==> config.mk <==
export PLATFORM = ihp-sg13g2
export DESIGN_NAME = raster_pattern_gen_flat
export DESIGN_NICKNAME = d
export VERILOG_FILES = /design/src/rtl/raster_pkg.sv /design/src/rtl/raster_pattern_gen_if.sv /design/src/rtl/raster_xy_counter.sv /design/src/rtl/raster_pattern_gen.sv /design/src/flat_wrapper.sv
export SDC_FILE = /design/constraint.sdc
export NUM_CORES = 1
export LEC_CHECK = 0
export ABC_AREA = 0
export BUFFER_PORTS_ARGS = -buffer_cell sg13g2_buf_2
export CORE_MARGIN = 22
export CORE_UTILIZATION = 55
export DETAILED_ROUTE_END_ITERATION = 6
export PLACE_DENSITY = 0.85
export SYNTH_ARGS = -nofsm -noshare
export SYNTH_HDL_FRONTEND = slang
export SYNTH_SLANG_ARGS = --single-unit
==> constraint.sdc <==
create_clock -name clock -period 2.5 [get_ports clock]
set_input_delay 0.125 -clock clock [delete_from_list [all_inputs] [get_ports clock]]
set_output_delay 0.125 -clock clock [all_outputs]
set_load 0.03 [all_outputs]
==> src/rtl/raster_pkg.sv <==
// Shared types for the raster pattern generator.
//   mode_e  : pattern select values as presented on the mode input.
//   state_e : scan controller states.
package raster_pkg;

  typedef enum logic [1:0] {
    MODE_FILL    = 2'd0,
    MODE_HGRAD   = 2'd1,
    MODE_VGRAD   = 2'd2,
    MODE_CHECKER = 2'd3
  } mode_e;

  typedef enum logic [1:0] {
    ST_IDLE = 2'd0,
    ST_SCAN = 2'd1,
    ST_DONE = 2'd2
  } state_e;

endpackage

==> src/rtl/raster_pattern_gen_if.sv <==
// Pixel stream between the generator (master) and a sink (slave).
//   pix_valid : x, y, pixel, border hold a valid pixel (master -> slave)
//   pix_ready : sink accepts the current pixel         (slave -> master)
//   x, y      : pixel coordinate
//   pixel     : grayscale value
//   border    : pixel lies on the window edge
interface raster_pattern_gen_if #(
  parameter int COORD_W = 11,
  parameter int PIX_W   = 8
);
  logic               pix_valid;
  logic               pix_ready;
  logic [COORD_W-1:0] x;
  logic [COORD_W-1:0] y;
  logic [PIX_W-1:0]   pixel;
  logic               border;

  modport master (output pix_valid, x, y, pixel, border, input pix_ready);
  modport slave  (input pix_valid, x, y, pixel, border, output pix_ready);
endinterface

==> src/rtl/raster_xy_counter.sv <==
// Raster-order coordinate stepper.
//   clock, reset_n : clock, asynchronous active-low reset
//   enable         : advance one pixel (x first, then y)
//   clear          : force x = y = 0 (wins over enable)
//   w, h           : window size (non-zero while stepping)
//   x, y           : current coordinate
//   last           : current coordinate is the final pixel of the window
module raster_xy_counter #(
  parameter int COORD_W = 11
) (
  input  logic               clock,
  input  logic               reset_n,
  input  logic               enable,
  input  logic               clear,
  input  logic [COORD_W-1:0] w,
  input  logic [COORD_W-1:0] h,
  output logic [COORD_W-1:0] x,
  output logic [COORD_W-1:0] y,
  output logic               last
);

  logic [COORD_W-1:0] w_max;
  logic [COORD_W-1:0] h_max;

  assign w_max = w - COORD_W'(1);
  assign h_max = h - COORD_W'(1);
  assign last  = (x == w_max) && (y == h_max);

  // NOTE: sequential state uses non-blocking assignments so every register
  // samples pre-edge values regardless of statement order.
  always_ff @(posedge clock or negedge reset_n) begin
    if (!reset_n) begin
      x <= '0;
      y <= '0;
    end else if (clear) begin
      x <= '0;
      y <= '0;
    end else if (enable) begin
      if (x != w_max) begin
        x <= x + COORD_W'(1);
      end else begin
        x <= '0;
        // Wrapping at the final pixel leaves the counter parked at the origin.
        y <= (y != h_max) ? y + COORD_W'(1) : '0;
      end
    end
  end

endmodule

==> src/rtl/raster_pattern_gen.sv <==
// Raster test-pattern generator: on an accepted start it latches the window
// and pattern config and streams W*H pixels in raster order over a
// valid/ready interface, then pulses done for one cycle.
//   clock, reset_n        : clock, asynchronous active-low reset
//   start                 : one-cycle frame trigger
//   win_w, win_h          : window size, sampled at accepted start
//   mode, fill, border_en : pattern config, sampled at accepted start
//   pix                   : pixel stream (master side)
//   busy                  : frame in progress
//   done                  : one-cycle pulse after the last pixel is accepted
//   frame_cnt             : completed frames, wraps
module raster_pattern_gen
  import raster_pkg::*;
#(
  parameter int COORD_W    = 11,
  parameter int PIX_W      = 8,
  parameter int CHK_LOG2   = 3,
  parameter int RESTART_EN = 1,
  parameter int FCNT_W     = 16
) (
  input  logic                clock,
  input  logic                reset_n,
  input  logic                start,
  input  logic [COORD_W-1:0]  win_w,
  input  logic [COORD_W-1:0]  win_h,
  input  logic [1:0]          mode,
  input  logic [PIX_W-1:0]    fill,
  input  logic                border_en,
  raster_pattern_gen_if.master pix,
  output logic                busy,
  output logic                done,
  output logic [FCNT_W-1:0]   frame_cnt
);

  state_e             state;
  state_e             state_nx;
  logic [COORD_W-1:0] cfg_w;
  logic [COORD_W-1:0] cfg_h;
  mode_e              cfg_mode;
  logic [PIX_W-1:0]   cfg_fill;
  logic               cfg_border_en;
  logic [COORD_W-1:0] x;
  logic [COORD_W-1:0] y;
  logic               last;
  logic               accept_start;
  logic               xfer;
  logic [COORD_W-1:0] w_max;
  logic [COORD_W-1:0] h_max;
  logic               on_border;
  logic [PIX_W-1:0]   pattern;

  // A zero-size window is never accepted, including as a restart, so a scan
  // always has at least one pixel.
  assign accept_start = start && (win_w != '0) && (win_h != '0) &&
                        ((state == ST_IDLE) ||
                         ((state == ST_SCAN) && (RESTART_EN != 0)));
  assign xfer = (state == ST_SCAN) && pix.pix_ready;

  // NOTE: config registers are reset rather than left undefined so pixel and
  // border are well-defined straight out of reset.
  always_ff @(posedge clock or negedge reset_n) begin
    if (!reset_n) begin
      cfg_w         <= '0;
      cfg_h         <= '0;
      cfg_mode      <= MODE_FILL;
      cfg_fill      <= '0;
      cfg_border_en <= 1'b0;
    end else if (accept_start) begin
      cfg_w         <= win_w;
      cfg_h         <= win_h;
      cfg_mode      <= mode_e'(mode);
      cfg_fill      <= fill;
      cfg_border_en <= border_en;
    end
  end

  // A restart clears the counter and suppresses the simultaneous transfer.
  raster_xy_counter #(.COORD_W(COORD_W)) u_xy (
    .clock   (clock),
    .reset_n (reset_n),
    .enable  (xfer && !accept_start),
    .clear   (accept_start),
    .w       (cfg_w),
    .h       (cfg_h),
    .x       (x),
    .y       (y),
    .last    (last)
  );

  always_ff @(posedge clock or negedge reset_n) begin
    if (!reset_n) state <= ST_IDLE;
    else          state <= state_nx;
  end

  always_comb begin
    // NOTE: default first so no path leaves state_nx unassigned (no latch).
    state_nx = state;
    case (state)
      ST_IDLE: if (accept_start) state_nx = ST_SCAN;
      ST_SCAN: begin
        if (accept_start)      state_nx = ST_SCAN;
        else if (xfer && last) state_nx = ST_DONE;
      end
      ST_DONE: state_nx = ST_IDLE;
      default: state_nx = ST_IDLE;
    endcase
  end

  always_ff @(posedge clock or negedge reset_n) begin
    if (!reset_n)               frame_cnt <= '0;
    else if (state == ST_DONE)  frame_cnt <= frame_cnt + FCNT_W'(1);
  end

  assign busy = (state == ST_SCAN);
  assign done = (state == ST_DONE);

  assign w_max     = cfg_w - COORD_W'(1);
  assign h_max     = cfg_h - COORD_W'(1);
  assign on_border = (x == '0) || (y == '0) || (x == w_max) || (y == h_max);

  always_comb begin
    pattern = cfg_fill;
    case (cfg_mode)
      MODE_FILL:    pattern = cfg_fill;
      MODE_HGRAD:   pattern = x[PIX_W-1:0];
      MODE_VGRAD:   pattern = y[PIX_W-1:0];
      MODE_CHECKER: pattern = (x[CHK_LOG2] ^ y[CHK_LOG2]) ? ~cfg_fill : cfg_fill;
      default:      pattern = cfg_fill;
    endcase
  end

  assign pix.pix_valid = busy;
  assign pix.x         = x;
  assign pix.y         = y;
  assign pix.border    = on_border;
  assign pix.pixel     = (cfg_border_en && on_border) ? '1 : pattern;

endmodule

==> src/flat_wrapper.sv <==
// flat-port wrapper written by rule: the top's interface ports become plain ports
module raster_pattern_gen_flat import raster_pkg::*;
#(
  parameter int COORD_W    = 11,
  parameter int PIX_W      = 8,
  parameter int CHK_LOG2   = 3,
  parameter int RESTART_EN = 1,
  parameter int FCNT_W     = 16
)
  (clock, reset_n, start, win_w, win_h, mode, fill, border_en, busy, done, frame_cnt, pix_pix_valid, pix_x, pix_y, pix_pixel, pix_border, pix_pix_ready);
  raster_pattern_gen_if #(.COORD_W(COORD_W), .PIX_W(PIX_W)) pix_i ();
  input  logic clock;
  input  logic reset_n;
  input  logic start;
  input  logic [COORD_W-1:0] win_w;
  input  logic [COORD_W-1:0] win_h;
  input  logic [1:0] mode;
  input  logic [PIX_W-1:0] fill;
  input  logic border_en;
  output logic busy;
  output logic done;
  output logic [FCNT_W-1:0] frame_cnt;
  output wire logic [$bits(pix_i.pix_valid)-1:0] pix_pix_valid;
  output wire logic [$bits(pix_i.x)-1:0] pix_x;
  output wire logic [$bits(pix_i.y)-1:0] pix_y;
  output wire logic [$bits(pix_i.pixel)-1:0] pix_pixel;
  output wire logic [$bits(pix_i.border)-1:0] pix_border;
  input wire logic [$bits(pix_i.pix_ready)-1:0] pix_pix_ready;
  assign pix_pix_valid = pix_i.pix_valid;
  assign pix_x = pix_i.x;
  assign pix_y = pix_i.y;
  assign pix_pixel = pix_i.pixel;
  assign pix_border = pix_i.border;
  assign pix_i.pix_ready = pix_pix_ready;
  raster_pattern_gen #(.COORD_W(COORD_W), .PIX_W(PIX_W), .CHK_LOG2(CHK_LOG2), .RESTART_EN(RESTART_EN), .FCNT_W(FCNT_W)) u_core (.clock(clock), .reset_n(reset_n), .start(start), .win_w(win_w), .win_h(win_h), .mode(mode), .fill(fill), .border_en(border_en), .pix(pix_i), .busy(busy), .done(done), .frame_cnt(frame_cnt));
endmodule
Word level (Yosys, flattened, before mapping)
Cells that the tools add are included.

word-level totals
  bits of input ports = 37
  word-level logic and storage cells = 64
  output and inout bits = 50
  register bits = 73

operators by class
  mux-type cells = 14
  eq/ne operators = 12
  bitwise logic cells = 2
  $add $sub $neg = 5
  reduce and logical (&&, ||, !) cells = 22

operator list
  kind                   count
  $mux 11                7
  $pmux 8 s4             1
  $add 11x1->11 const B  2
  $eq 11x11->1           2
  $logic_not 11->1       2
  $ne 11x11->1           2
  $reduce_bool 11->1     2
  $sub 11x1->11 const B  2
  $add 16x1->16 const B  1
  $mux 8                 2
  $logic_and 1x1->1      8
  $not 8->8              1
  $eq 2x2->1 const B     3
  $mux 2                 3
  $eq 2x1->1 const B     2
  $logic_not 2->1        2
  $logic_or 1x1->1       4
  $ne 2x1->1 const B     2
  $pmux 2 s2             1
  $reduce_and 2->1       2
  $ne 3x1->1 const B     1
  $reduce_bool 2->1      1
  $logic_not 1->1        1
  $xor 1x1->1            1

Longest topological paths before layout
Gate-level depths: netlist of the first run.

  depth after elaboration = 8
  gate-level depth with buffers = 11
  gate-level depth less buffers = 7

Hierarchy
Synthesis of the first run repeated with hierarchy kept, for this count alone.

second synthesis, totals
  cell total of the unflattened synthesis = 564
  area, all modules = 9,004.3 um^2

modules (own cells, without submodules)
  module              seq. area each (um^2)  cells each  area each (um^2)  times used
  raster_pattern_gen  2,498.4                315         5,684.4           1
  raster_xy_counter   1,077.8                249         3,319.8           1

Worst setup path after synthesis of the first run
No wires, ideal clock.

  path type = register to register
  from = reg u_core.cfg_w[0]
  to = reg u_core.u_xy.y[7]
  arrival = 1.532 ns
  slack = 0.844 ns
  setup time = 0.124 ns
  path buffers = 3
  clock period less this slack = 1.656 ns
  cell stages (with the launch flop) = 11
  data required time = 2.376 ns
  cells stage by stage = dfrbpq_1 -> buf_16 -> or4_1 -> buf_4 -> nor3_1 -> mux2_2 -> a22oi_1 -> and4_1 -> buf_8 -> nand4_1 -> a21oi_1

on the way
  cells in the longest elaborated chain, start to end = 4

RTL lines
  element                     RTL line                  RTL
  start, declared             raster_pattern_gen.sv:37  logic [COORD_W-1:0] cfg_w;
  start signal, assigned      raster_pattern_gen.sv:69  cfg_w <= win_w;
  $sub 11x1->11               raster_xy_counter.sv:25   assign w_max = w - COORD_W'(1);
  $ne 11x11->1                raster_xy_counter.sv:39   if (x != w_max) begin
  $ne 2x1->1 (no line)        n/a
  $reduce_and 2->1 (no line)  n/a
  end signal, assigned        raster_xy_counter.sv:44   y <= (y != h_max) ? y + COORD_W'(1) : '0;
  end, declared               raster_xy_counter.sv:18   output logic [COORD_W-1:0] y,

No other way between the ends.
A chain may end at the register's enable or synchronous reset.

Worst setup path in the final report of the first run
  from = reg u_core.cfg_h[1]
  to = out pix_border

on the way
  cells in the longest elaborated chain, start to end = 3

RTL lines
  element                 RTL line                   RTL
  start, declared         raster_pattern_gen.sv:38   logic [COORD_W-1:0] cfg_h;
  start signal, assigned  raster_pattern_gen.sv:70   cfg_h <= win_h;
  $sub 11x1->11           raster_pattern_gen.sv:118  assign h_max = cfg_h - COORD_W'(1);
  $eq 11x11->1            raster_pattern_gen.sv:119  assign on_border = (x == '0) || (y == '0) || (x == w_max) || (y == h_max);
  $logic_or 1x1->1        raster_pattern_gen.sv:119
  end, declared           flat_wrapper.sv:27         output wire logic [$bits(pix_i.border)-1:0] pix_border;

No other way between the ends.

==> metrics.md, run 1 <==
| Metric | Value |
|---|---|
| Worst path max stage delay | 0.31 ns |
| Mapped Cells | 484 |
| Die area | 27,900 sq um |
| XOR/XNOR Fraction of Synth Area | 0.0716 |
| Worst-Skew Late Latency | 0.33 ns |
| Clock Tree Root | buf_4 |
| Routed wire per std cell | 27.3 um |
| Setup-failing EPs final | 0 |
| Tap Cells | 0 |
| Port-buffer cells | 86 |
| Final-report max-slew violation count | 0 |
| Initial detailed-routing violation count | 223 |
| Routed length on Metal3 | 7670 um |
| Vias per cell | 6.37 |
| Synth Register Bits | 73 |
| Final WL | 17,000 um |
| Final setup skew | 0.00544 ns |
| R2r worst-path depth | 8 |
| Clock buffer depth | 2 |
| Pleak | 379 nW |
| Hold Path Sink | u_core.u_xy.x[9] |
| Worst Setup End Kind | primary output |
| Post-Syn Area | 8310 sq um |
| # nets final | 654 |
| Power Density | 283 nW/um^2 |
| Largest family of logic cells by synthesized area | simple AND/OR/NAND/NOR gates |
| Library cells used by synthesis | 37 |
| Hold Vio Cnt, Final | 0 |
| Clk sinks | 73 |
| Hold slack | 0.116 ns |
| DRT Pass-1 Iters | 4 |
| Chip height | 167 um |
| Final ANT Viol Nets | 0 |
| Post-cts repair resize count | 0 |
| Cell mode on critical path | nand4_1 |
| Vias in the first global route | 4,029 |
| Min-delay src | pix_pix_ready |
| Complex-gate fraction of the synthesized area | 0.0775 |
| IO Count | 87 |
| Post-route total power | 2.77 mW |
| Outcome | finished, violations left |
| CP delay by family, top | simple AND/OR/NAND/NOR gates |
| Row count | 32 |
| First-pass GRT wire length | 26,900 um |
| CTS tree | done |
| Top Layer Used | Metal4 |
| Slew headroom | 0.826 |
| Crit path launch type | flip-flop |
| H-tree depth | 4 |
| Core Footprint | 14,800 sq um |
| CP bufs+invs | 3 |
| Share of layout cells above drive strength 1 | 0.180 |
| GP Congestion | 0.557 |
| WL Metal4 | 667 um |
| Syn Area/Cell | 17.2 sq um |
| Period utilization | 0.894 |
| Initial antenna violation count | 0 |
| Reg-to-reg setup timing slack | 0.52 ns |
| Worst slew pin tran | 0.436 ns |
| RSZ-0062 raised after global routing | no |
| ANT cells | 0 |
| Critical path arrival | 2.11 ns |
| Max IR drop VDD | 9400 uV |
| Hold Crit Depth | 4 |
| Die W | 167 um |
| Total gr overflow | 0 |
| CP max stage cell | nor4_2 |
| Worst path depth | 9 |
| Minimum clock period | 2.24 ns |
| CP Cell Sequence | nor4_2 -> nand3b_1 -> nand4_1 -> nand3_1 -> nand4_1 -> buf_1 -> buf_1 -> nand4_1 -> buf_2 |
| Required @ worst endpoint | 2.38 ns |
| Clock-pin transition on the worst setup and hold timing paths | 0.03 ns |
| Sequential share of the synthesized area | 0.430 |
| HP Class | primary input to flip-flop |
| Final setup TNS | 0 ns |
| Simple-gate share of the synthesized area | 0.224 |
| Syn Nets | 521 |
| Worst-path fanout max | 8 |
| Violated checks | fanout limit |
| HPWL Detailed | 13,100 um |
| CTS buffer count | 17 |
| Multiplexer share of the synthesized area | 0.118 |
| Largest net degree at the start of global routing | 17 |
| Max Cap Viol | 0 |
| Top_reg_cell synth | dfrbpq_1 |
| R2r endpoint | u_core.u_xy.y[4] |
| Initial Util | 0.561 |
| F_max | 0.447 GHz |
| Metal2 Wirelength | 8650 um |
| Syn. warnings | 1 |
| Total GRT Usage | 0.0837 |
| Area grow syn2layout | 18.1% |
| CP Class | flip-flop to primary output |
| R2r startpoint | u_core.cfg_w[1] |
| Max-fanout violation count | 1 |
| Post-route DRC violation count | 0 |
| Vias | 3,964 |
==> through the flow <==
stage | setup slack [ns] | area (sq um) | utilization | cells
after global placement | 0.670 | 8810 | 0.595 | 563
after global routing | 0.0568 | 9810 | 0.663 | 622
after CTS | 0.163 | 9800 | 0.662 | 621
after floorplan | 0.844 | 8310 | - | 484
after detailed placement | 0.528 | 8810 | 0.595 | 563
final | 0.265 | 9810 | 0.663 | 622
==> worst max path at each step <==
stage                          startpoint                to  slack [ns]
after floorplan           u_core.cfg_w[0]  u_core.u_xy.y[7]        0.84
after global placement    u_core.cfg_w[1]  u_core.u_xy.y[7]        0.67
after detailed placement  u_core.cfg_h[1]      pix_pixel[0]        0.53
after CTS                 u_core.cfg_h[1]      pix_pixel[0]        0.16
after global routing      u_core.cfg_h[2]        pix_border        0.06
final                     u_core.cfg_h[1]        pix_border        0.26
==> cells in the final DEF, fill, tap and decap left out <==
| cell type | count |
|---|---|
| dlygate4sd3_1 | 34 |
| or2_1 | 1 |
| nor3_2 | 1 |
| a221oi_1 | 2 |
| nand3b_1 | 8 |
| nor4_2 | 1 |
| nor3_1 | 19 |
| o21ai_1 | 21 |
| inv_1 | 18 |
| nor4_1 | 10 |
| or2_2 | 2 |
| and4_2 | 1 |
| nand2b_1 | 12 |
| mux2_1 | 37 |
| nand2_1 | 34 |
| or3_1 | 2 |
| mux2_2 | 2 |
| nor2b_1 | 11 |
| or4_1 | 2 |
| mux4_1 | 7 |
| nor2_1 | 16 |
| a21oi_1 | 31 |
| xnor2_1 | 28 |
| a21o_1 | 1 |
| nor2_2 | 1 |
| buf_1 | 44 |
| dfrbpq_1 | 73 |
| nand3_1 | 30 |
| buf_2 | 86 |
| and3_1 | 7 |
| xor2_1 | 13 |
| a22oi_1 | 12 |
| buf_8 | 16 |
| and4_1 | 7 |
| buf_4 | 2 |
| and2_1 | 18 |
| nand4_1 | 12 |
==> cell type report <==
class	instances	area (sq um)
flip-flops and latches	73	3580
clock buffers	17	392
fillers	717	4990
repair buffers	165	1670
clock inverters	7	38.1
inverters	11	59.9
multi-input cells	349	4080
==> per-layer routing <==
layer	global-route usage	vias to the layer above
Metal3	0.133	122
Metal2	0.210	1812
Metal5	0	-
Metal1	-	2030
Metal4	0.000647	0
==> flip-flops by register name (all words and copies together), names as in the netlist <==
register,flops
u_core.cfg_border_en,1
u_core.u_xy.x,11
u_core.cfg_w,11
u_core.frame_cnt,16
u_core.u_xy.y,11
u_core.cfg_fill,8
u_core.state,2
u_core.cfg_h,11
u_core.cfg_mode,2
==> power by group <==
group	switching, mW	internal (mW)
Combinational	0.138	0.169
Clock	0.310	0.490
Sequential	0.0390	1.63
==> cell families (layout without fill, tap and decap cells) <==
kind of cell / count (synthesis) / after routing
AO/OA/AOI/OAI: 67 / 67
AND/OR/NAND/NOR: 195 / 195
XOR/XNOR: 41 / 41
multiplexers: 46 / 46
flip-flops: 73 / 73
buffers and inverters: 62 / 200
==> timing repair <==
item | 4_1_cts | 5_1_grt
hold buffers | 34 | 0
setup endpoints to repair | 0 | 4
endpoints found under the hold margin | 35 | 0
setup buffers | 0 | 1
==> cells in the mapped netlist (all sizes together), types with 11 or more instances <==
master  instances  share of area
xnor2          28          0.049
nor2b          11          0.012
mux2           39          0.086
and2           18          0.020
nand2b         12          0.013
nand4          12          0.016
nand3          30          0.033
nor3           20          0.023
nor4           11          0.016
buf            51          0.071
dfrbpq         73           0.43
xor2           13          0.023
nand2          34          0.030
a22oi          12          0.016
nor2           17          0.015
a21oi          31          0.034
inv            11         0.0072
o21ai          21          0.023
==> worst reg2reg max path: stages, from the launching register on <==
cell      delay, ns
dfrbpq_1       0.22
or4_1          0.31
nor3_1         0.23
mux2_2         0.23
a22oi_1        0.15
and4_1         0.24
buf_1          0.20
nand4_1        0.16
a21oi_1        0.10
(Power assumes the default switching activity.)
==> run 2, diff against run 1 <==
Settings changed: CORE_ASPECT_RATIO set to 0.8, GPL_ROUTABILITY_DRIVEN set to 0.
==> metrics.md, run 2 (same netlist as run 1, synthesis figures left out) <==
| Metric | Value |
|---|---|
| Final WL | 17,400 um (was 17,000 um) |
| # nets final | 655 (was 654) |
| RSZ-0062 raised after global routing | no (unchanged) |
| Post-route total power | 2.79 mW (was 2.77 mW) |
| Clock Tree Root | buf_4 (unchanged) |
| Clock buffer depth | 2 (unchanged) |
| WL Metal4 | 583 um (was 667 um) |
| Post-route DRC violation count | 0 (unchanged) |
| Worst-Skew Late Latency | 0.34 ns (was 0.33 ns) |
| HP Class | primary input to asynchronous set/reset pin (was primary input to flip-flop) |
| Pleak | 370 nW (was 379 nW) |
| Die area | 27,900 sq um (about the same) |
| CTS tree | done (unchanged) |
| Max FFs per register | 16 (unchanged) |
| Clock-pin transition on the worst setup and hold timing paths | 0.03 ns (about the same) |
| Total GRT Usage | 0.0850 (was 0.0837) |
| Reg-to-reg setup timing slack | 0.52 ns (about the same) |
| Row count | 28 (was 32) |
| F_max | 0.439 GHz (was 0.447 GHz) |
| Slew headroom | 0.820 (was 0.826) |
| Clk sinks | 73 (unchanged) |
| Period utilization | 0.910 (was 0.894) |
| IO Count | 87 (unchanged) |
| Placed Cells | 565 (was 563) |
| Total gr overflow | 0 (unchanged) |
| Vias | 3,934 (was 3,964) |
| Commonest non-fill, non-tap cell in the layout | buf_2 (unchanged) |
| Minimum clock period | 2.28 ns (was 2.24 ns) |
| Final setup skew | 0.00678 ns (was 0.00544 ns) |
| Die W | 181 um (was 167 um) |
| Largest Register | u_core.frame_cnt (unchanged) |
| HPWL Detailed | 13,600 um (was 13,100 um) |
| Initial Util | 0.572 (was 0.561) |
| Top Layer Used | Metal5 (was Metal4) |
| Violated checks | fanout limit (unchanged) |
| Max IR drop VDD | 3030 uV (was 9400 uV) |
| H-tree depth | 4 (unchanged) |
| Final Worst Setup Slack | 0.224 ns (was 0.265 ns) |
| Non-Filler Instances | 623 (was 622) |
| Power Density | 284 nW/um^2 (was 283 nW/um^2) |
| Chip height | 154 um (was 167 um) |
| Setup-failing EPs final | 0 (unchanged) |
| ANT cells | 0 (unchanged) |
| Share of layout cells above drive strength 1 | 0.180 (about the same) |
| Required @ worst endpoint | 2.38 ns (about the same) |
| Vias per cell | 6.31 (was 6.37) |
| Routed wire per std cell | 27.9 um (was 27.3 um) |
| Worst slew pin tran | 0.452 ns (was 0.436 ns) |
| Tap Cells | 0 (unchanged) |
| Crit path launch type | flip-flop (unchanged) |
| Port-buffer cells | 86 (unchanged) |
| Hold Vio Cnt, Final | 0 (unchanged) |
| Worst-path fanout max | 8 (unchanged) |
| Initial detailed-routing violation count | 261 (was 223) |
| DRT Pass-1 Iters | 4 (unchanged) |
| Worst slack, placed | 0.517 ns (was 0.528 ns) |
| Outcome | finished, violations left (unchanged) |
| Commonest cells after routing, fill and taps aside | buf_2, dfrbpq_1, buf_1 (unchanged) |
| CTS buffer count | 17 (unchanged) |
| Final-report max-slew violation count | 0 (unchanged) |
| Vias in the first global route | 4,068 (was 4,029) |
| Max Cap Viol | 0 (unchanged) |
| Routed length on Metal3 | 7760 um (was 7670 um) |
| Final ANT Viol Nets | 0 (unchanged) |
| Final setup TNS | 0 ns (unchanged) |
| Max-fanout violation count | 1 (unchanged) |
| CP Class | flip-flop to primary output (unchanged) |
| Area grow syn2layout | 18.1% (about the same) |
| Largest net degree at the start of global routing | 17 (unchanged) |
| Core Footprint | 14,500 sq um (was 14,800 sq um) |
| First-pass GRT wire length | 27,500 um (was 26,900 um) |
| Worst Setup End Kind | primary output (unchanged) |
| Initial antenna violation count | 0 (unchanged) |
| Metal2 Wirelength | 9030 um (was 8650 um) |
| Critical path arrival | 2.15 ns (was 2.11 ns) |
| R2r worst-path depth | 8 (unchanged) |
run 2: cell count changes in the layout (fill, tap and decap cells not counted), sizes merged:
cell         previous run  this run
buf                   148       150
dlygate4sd3            34        33
run 2: timing repair:
action | CTS | global route
endpoints found under the hold margin | 32 | 1
endpoints found under the setup margin | 0 | 2
hold buffers | 32 | 1
setup buffers | 0 | 1
resized for setup | 0 | 0
run 2: worst paths after layout:
check | from | end
setup / recovery | u_core.cfg_h[1] | pix_border
hold / removal | reset_n | u_core.cfg_w[3]
setup reg to reg | u_core.cfg_w[1] | u_core.u_xy.y[4]
hold reg to reg | u_core.frame_cnt[15] | u_core.frame_cnt[15]
max in group asynchronous | reset_n | u_core.u_xy.y[8]
min in group clock | pix_pix_ready | u_core.u_xy.x[0]
run 2: per-layer routing:
metal / vias up / GRT usage
Metal2: 1785 / 0.216
Metal4: 2 / 0.00211
Metal1: 2039 / -
Metal3: 108 / 0.132
Metal5: - / 0
run 2: critical path, stage by stage, from the launching register on:
cell and delay, ns:
dfrbpq_1 0.22, nor4_2 0.29, nand3_1 0.15, mux2_1 0.16, nor3_2 0.11, nand4_1 0.41
buf_1 0.23, nand4_1 0.10, buf_2 0.15
run 2: per-stage QoR:
| step | hold WS (ns) | area (sq um) | util |
|---|---|---|---|
| after global placement | 0.270 | 8830 | 0.608 |
| after CTS | 0.000839 | 9780 | 0.673 |
| final | 0.0352 | 9810 | 0.675 |
| after floorplan | 0.221 | 8310 | - |
| after global routing | 0.0189 | 9810 | 0.675 |
| after detailed placement | 0.272 | 8830 | 0.608 |
run 2: area by class of cell:
type / count / area [sq um]
Clock buffer: 17 / 392
Clock inverter: 7 / 38.1
Multi-Input combinational cell: 349 / 4080
Timing Repair Buffer: 166 / 1670
Fill cell: 655 / 4720
Inverter: 11 / 59.9
Sequential cell: 73 / 3580
run 2: power breakdown:
| group | switching (mW) | internal, mW |
|---|---|---|
| logic | 0.139 | 0.169 |
| registers | 0.0409 | 1.63 |
| clock network | 0.322 | 0.490 |
| total | 0.502 | 2.29 |
==> run 3, diff against run 2 <==
Clock period 2.5 ns to 2.1 ns, I/O delays scaled along.
==> metrics.md, run 3 (same netlist as run 1, synthesis figures left out) <==
| Metric | Value |
|---|---|
| Final setup skew | 0.00588 ns (was 0.00678 ns) |
| Initial antenna violation count | 0 (unchanged) |
| Hold slack | 0.219 ns (was 0.0352 ns) |
| CP max stage cell | nand4_1 (unchanged) |
| R2r worst-path depth | 9 (was 8) |
| Die area | 27,900 sq um (unchanged) |
| Final-report max-slew violation count | 0 (unchanged) |
| Clock buffer depth | 2 (unchanged) |
| HPWL Detailed | 13,600 um (about the same) |
| Initial Util | 0.572 (unchanged) |
| Non-Filler Instances | 634 (was 623) |
| Area grow syn2layout | 19.3% (was 18.1%) |
| Vias per cell | 6.48 (was 6.31) |
| CP Cell Sequence | nor4_2 -> buf_2 -> buf_1 -> nand2_1 -> xnor2_1 -> nor3_2 -> nand4_1 -> buf_2 -> nand4_1 -> buf_2 (was nor4_2 -> nand3_1 -> mux2_1 -> nor3_2 -> nand4_1 -> buf_1 -> nand4_1 -> buf_2) |
| WL Metal4 | 602 um (was 583 um) |
| R2r endpoint | u_core.u_xy.y[6] (was u_core.u_xy.y[4]) |
| Vias | 4,106 (was 3,934) |
| CTS buffer count | 17 (unchanged) |
| Worst-Skew Late Latency | 0.33 ns (was 0.34 ns) |
| DRT Pass-1 Iters | 4 (unchanged) |
| Post-route DRC violation count | 0 (unchanged) |
| Tap Cells | 0 (unchanged) |
| Reg-to-reg setup timing slack | 0.26 ns (was 0.52 ns) |
| Critical path arrival | 1.85 ns (was 2.15 ns) |
| RSZ-0062 raised after global routing | no (unchanged) |
| Layout Utilization | 0.682 (was 0.675) |
| Setup-failing EPs final | 0 (unchanged) |
| Clock Tree Root | buf_4 (unchanged) |
| ANT cells | 0 (unchanged) |
| Post-route total power | 3.33 mW (was 2.79 mW) |
| Placed Cells | 568 (was 565) |
| Minimum clock period | 1.96 ns |
| CP Class | flip-flop to primary output (unchanged) |
| Worst path max stage delay | 0.23 ns (was 0.41 ns) |
| Metal2 Wirelength | 9210 um (was 9030 um) |
| Worst Setup End Kind | primary output (unchanged) |
| IO Count | 87 (unchanged) |
| Cell mode on critical path | buf_2 (was nand4_1) |
| Final Worst Setup Slack | 0.142 ns (was 0.224 ns) |
| Power Density | 336 nW/um^2 (was 284 nW/um^2) |
| Worst slack, placed | 0.218 ns (was 0.517 ns) |
| Commonest cells after routing, fill and taps aside | buf_2, dfrbpq_1, buf_1 (unchanged) |
| Hold Vio Cnt, Final | 0 (unchanged) |
| Critical Path Source | u_core.cfg_h[3] (was u_core.cfg_h[1]) |
| Final ANT Viol Nets | 0 (unchanged) |
| Outcome | finished, violations left (unchanged) |
| Share of layout cells above drive strength 1 | 0.186 (was 0.180) |
| Worst-path fanout max | 8 (unchanged) |
| First-pass GRT wire length | 28,100 um (was 27,500 um) |
| Total gr overflow | 0 (unchanged) |
| Final Instance Area | 9910 sq um (was 9810 sq um) |
| Crit path launch type | flip-flop (unchanged) |
| Largest net degree at the start of global routing | 17 (unchanged) |
| Largest Register | u_core.frame_cnt (unchanged) |
| Port-buffer cells | 86 (unchanged) |
| Placed Area | 8850 sq um (was 8830 sq um) |
| Final WL | 17,900 um (was 17,400 um) |
| Max Cap Viol | 0 (unchanged) |
| Core Footprint | 14,500 sq um (unchanged) |
| Die W | 181 um (unchanged) |
| Chip height | 154 um (unchanged) |
| R2r startpoint | u_core.cfg_w[0] (was u_core.cfg_w[1]) |
| Pleak | 353 nW (was 370 nW) |
| # nets final | 666 (was 655) |
| Clk sinks | 73 (unchanged) |
| Crit path capture | pix_border (unchanged) |
| F_max | 0.511 GHz |
| Vias in the first global route | 4,225 (was 4,068) |
| HP Class | primary input to flip-flop (was primary input to asynchronous set/reset pin) |
| Max FFs per register | 16 (unchanged) |
| Slew headroom | 0.833 (was 0.820) |
| Required @ worst endpoint | 2.00 ns (was 2.38 ns) |
| CTS tree | done (unchanged) |
| Final setup TNS | 0 ns (unchanged) |
| Worst slew pin tran | 0.418 ns (was 0.452 ns) |
| Max-fanout violation count | 1 (unchanged) |
| Violated checks | fanout limit (unchanged) |
| Clock-pin transition on the worst setup and hold timing paths | 0.03 ns (about the same) |
| H-tree depth | 4 (unchanged) |
| Commonest non-fill, non-tap cell in the layout | buf_2 (unchanged) |
| Period utilization | 0.933 |
| Row count | 28 (unchanged) |
| Max IR drop VDD | 8440 uV (was 3030 uV) |
| Total GRT Usage | 0.0875 (was 0.0850) |
| Initial detailed-routing violation count | 277 (was 261) |
| Routed length on Metal3 | 8010 um (was 7760 um) |
| Routed wire per std cell | 28.3 um (was 27.9 um) |
[run 3: layer usage]
metal / vias up / share of wire / track usage
Metal1: 2058 / - / -
Metal2: 1931 / 0.51 / 0.220
Metal3: 106 / 0.45 / 0.138
Metal4: 11 / 0.034 / 0.00162
Metal5: - / 0.0069 / 0
[run 3: report_power, final]
part	switching (mW)	internal (mW)
Clock	0.388	0.584
Combinational	0.166	0.204
Sequential	0.0532	1.94
[run 3: timing repair]
action	4_1_cts	5_1_grt
pin swaps	1	6
hold buffers	34	0
setup buffers	3	5
gates cloned	0	0
setup endpoints to repair	9	11
resized for setup	0	4
hold endpoints to repair	37	0
[run 3: critical path: cells and delay by family (launching register included)]
family,cells,cell delay (ns)
xor gates and xnor gates,1,0.12
buffers and inverters,4,0.52
DFF,1,0.22
and+or+nand+nor,5,0.65
[run 3: worst min path at each step]
stage	start	end	slack [ns]	cells after the start
2_1_floorplan	reset_n	u_core.cfg_border_en	0.20	0
3_3_place_gp	u_core.frame_cnt[15]	u_core.frame_cnt[15]	0.27	1
3_5_place_dp	u_core.frame_cnt[15]	u_core.frame_cnt[15]	0.28	1
4_1_cts	start	u_core.state[0]	0.19	4
5_1_grt	start	u_core.state[0]	0.21	4
6_report	start	u_core.state[0]	0.22	4
[run 3: cell type report]
cell class	instances	area [sq um]
Clock buffer	17	392
Clock inverter	7	38.1
Timing Repair Buffer	177	1760
Fill cell	707	4620
Inverter	11	59.9
Multi-Input combinational cell	349	4090
Sequential cell	73	3580
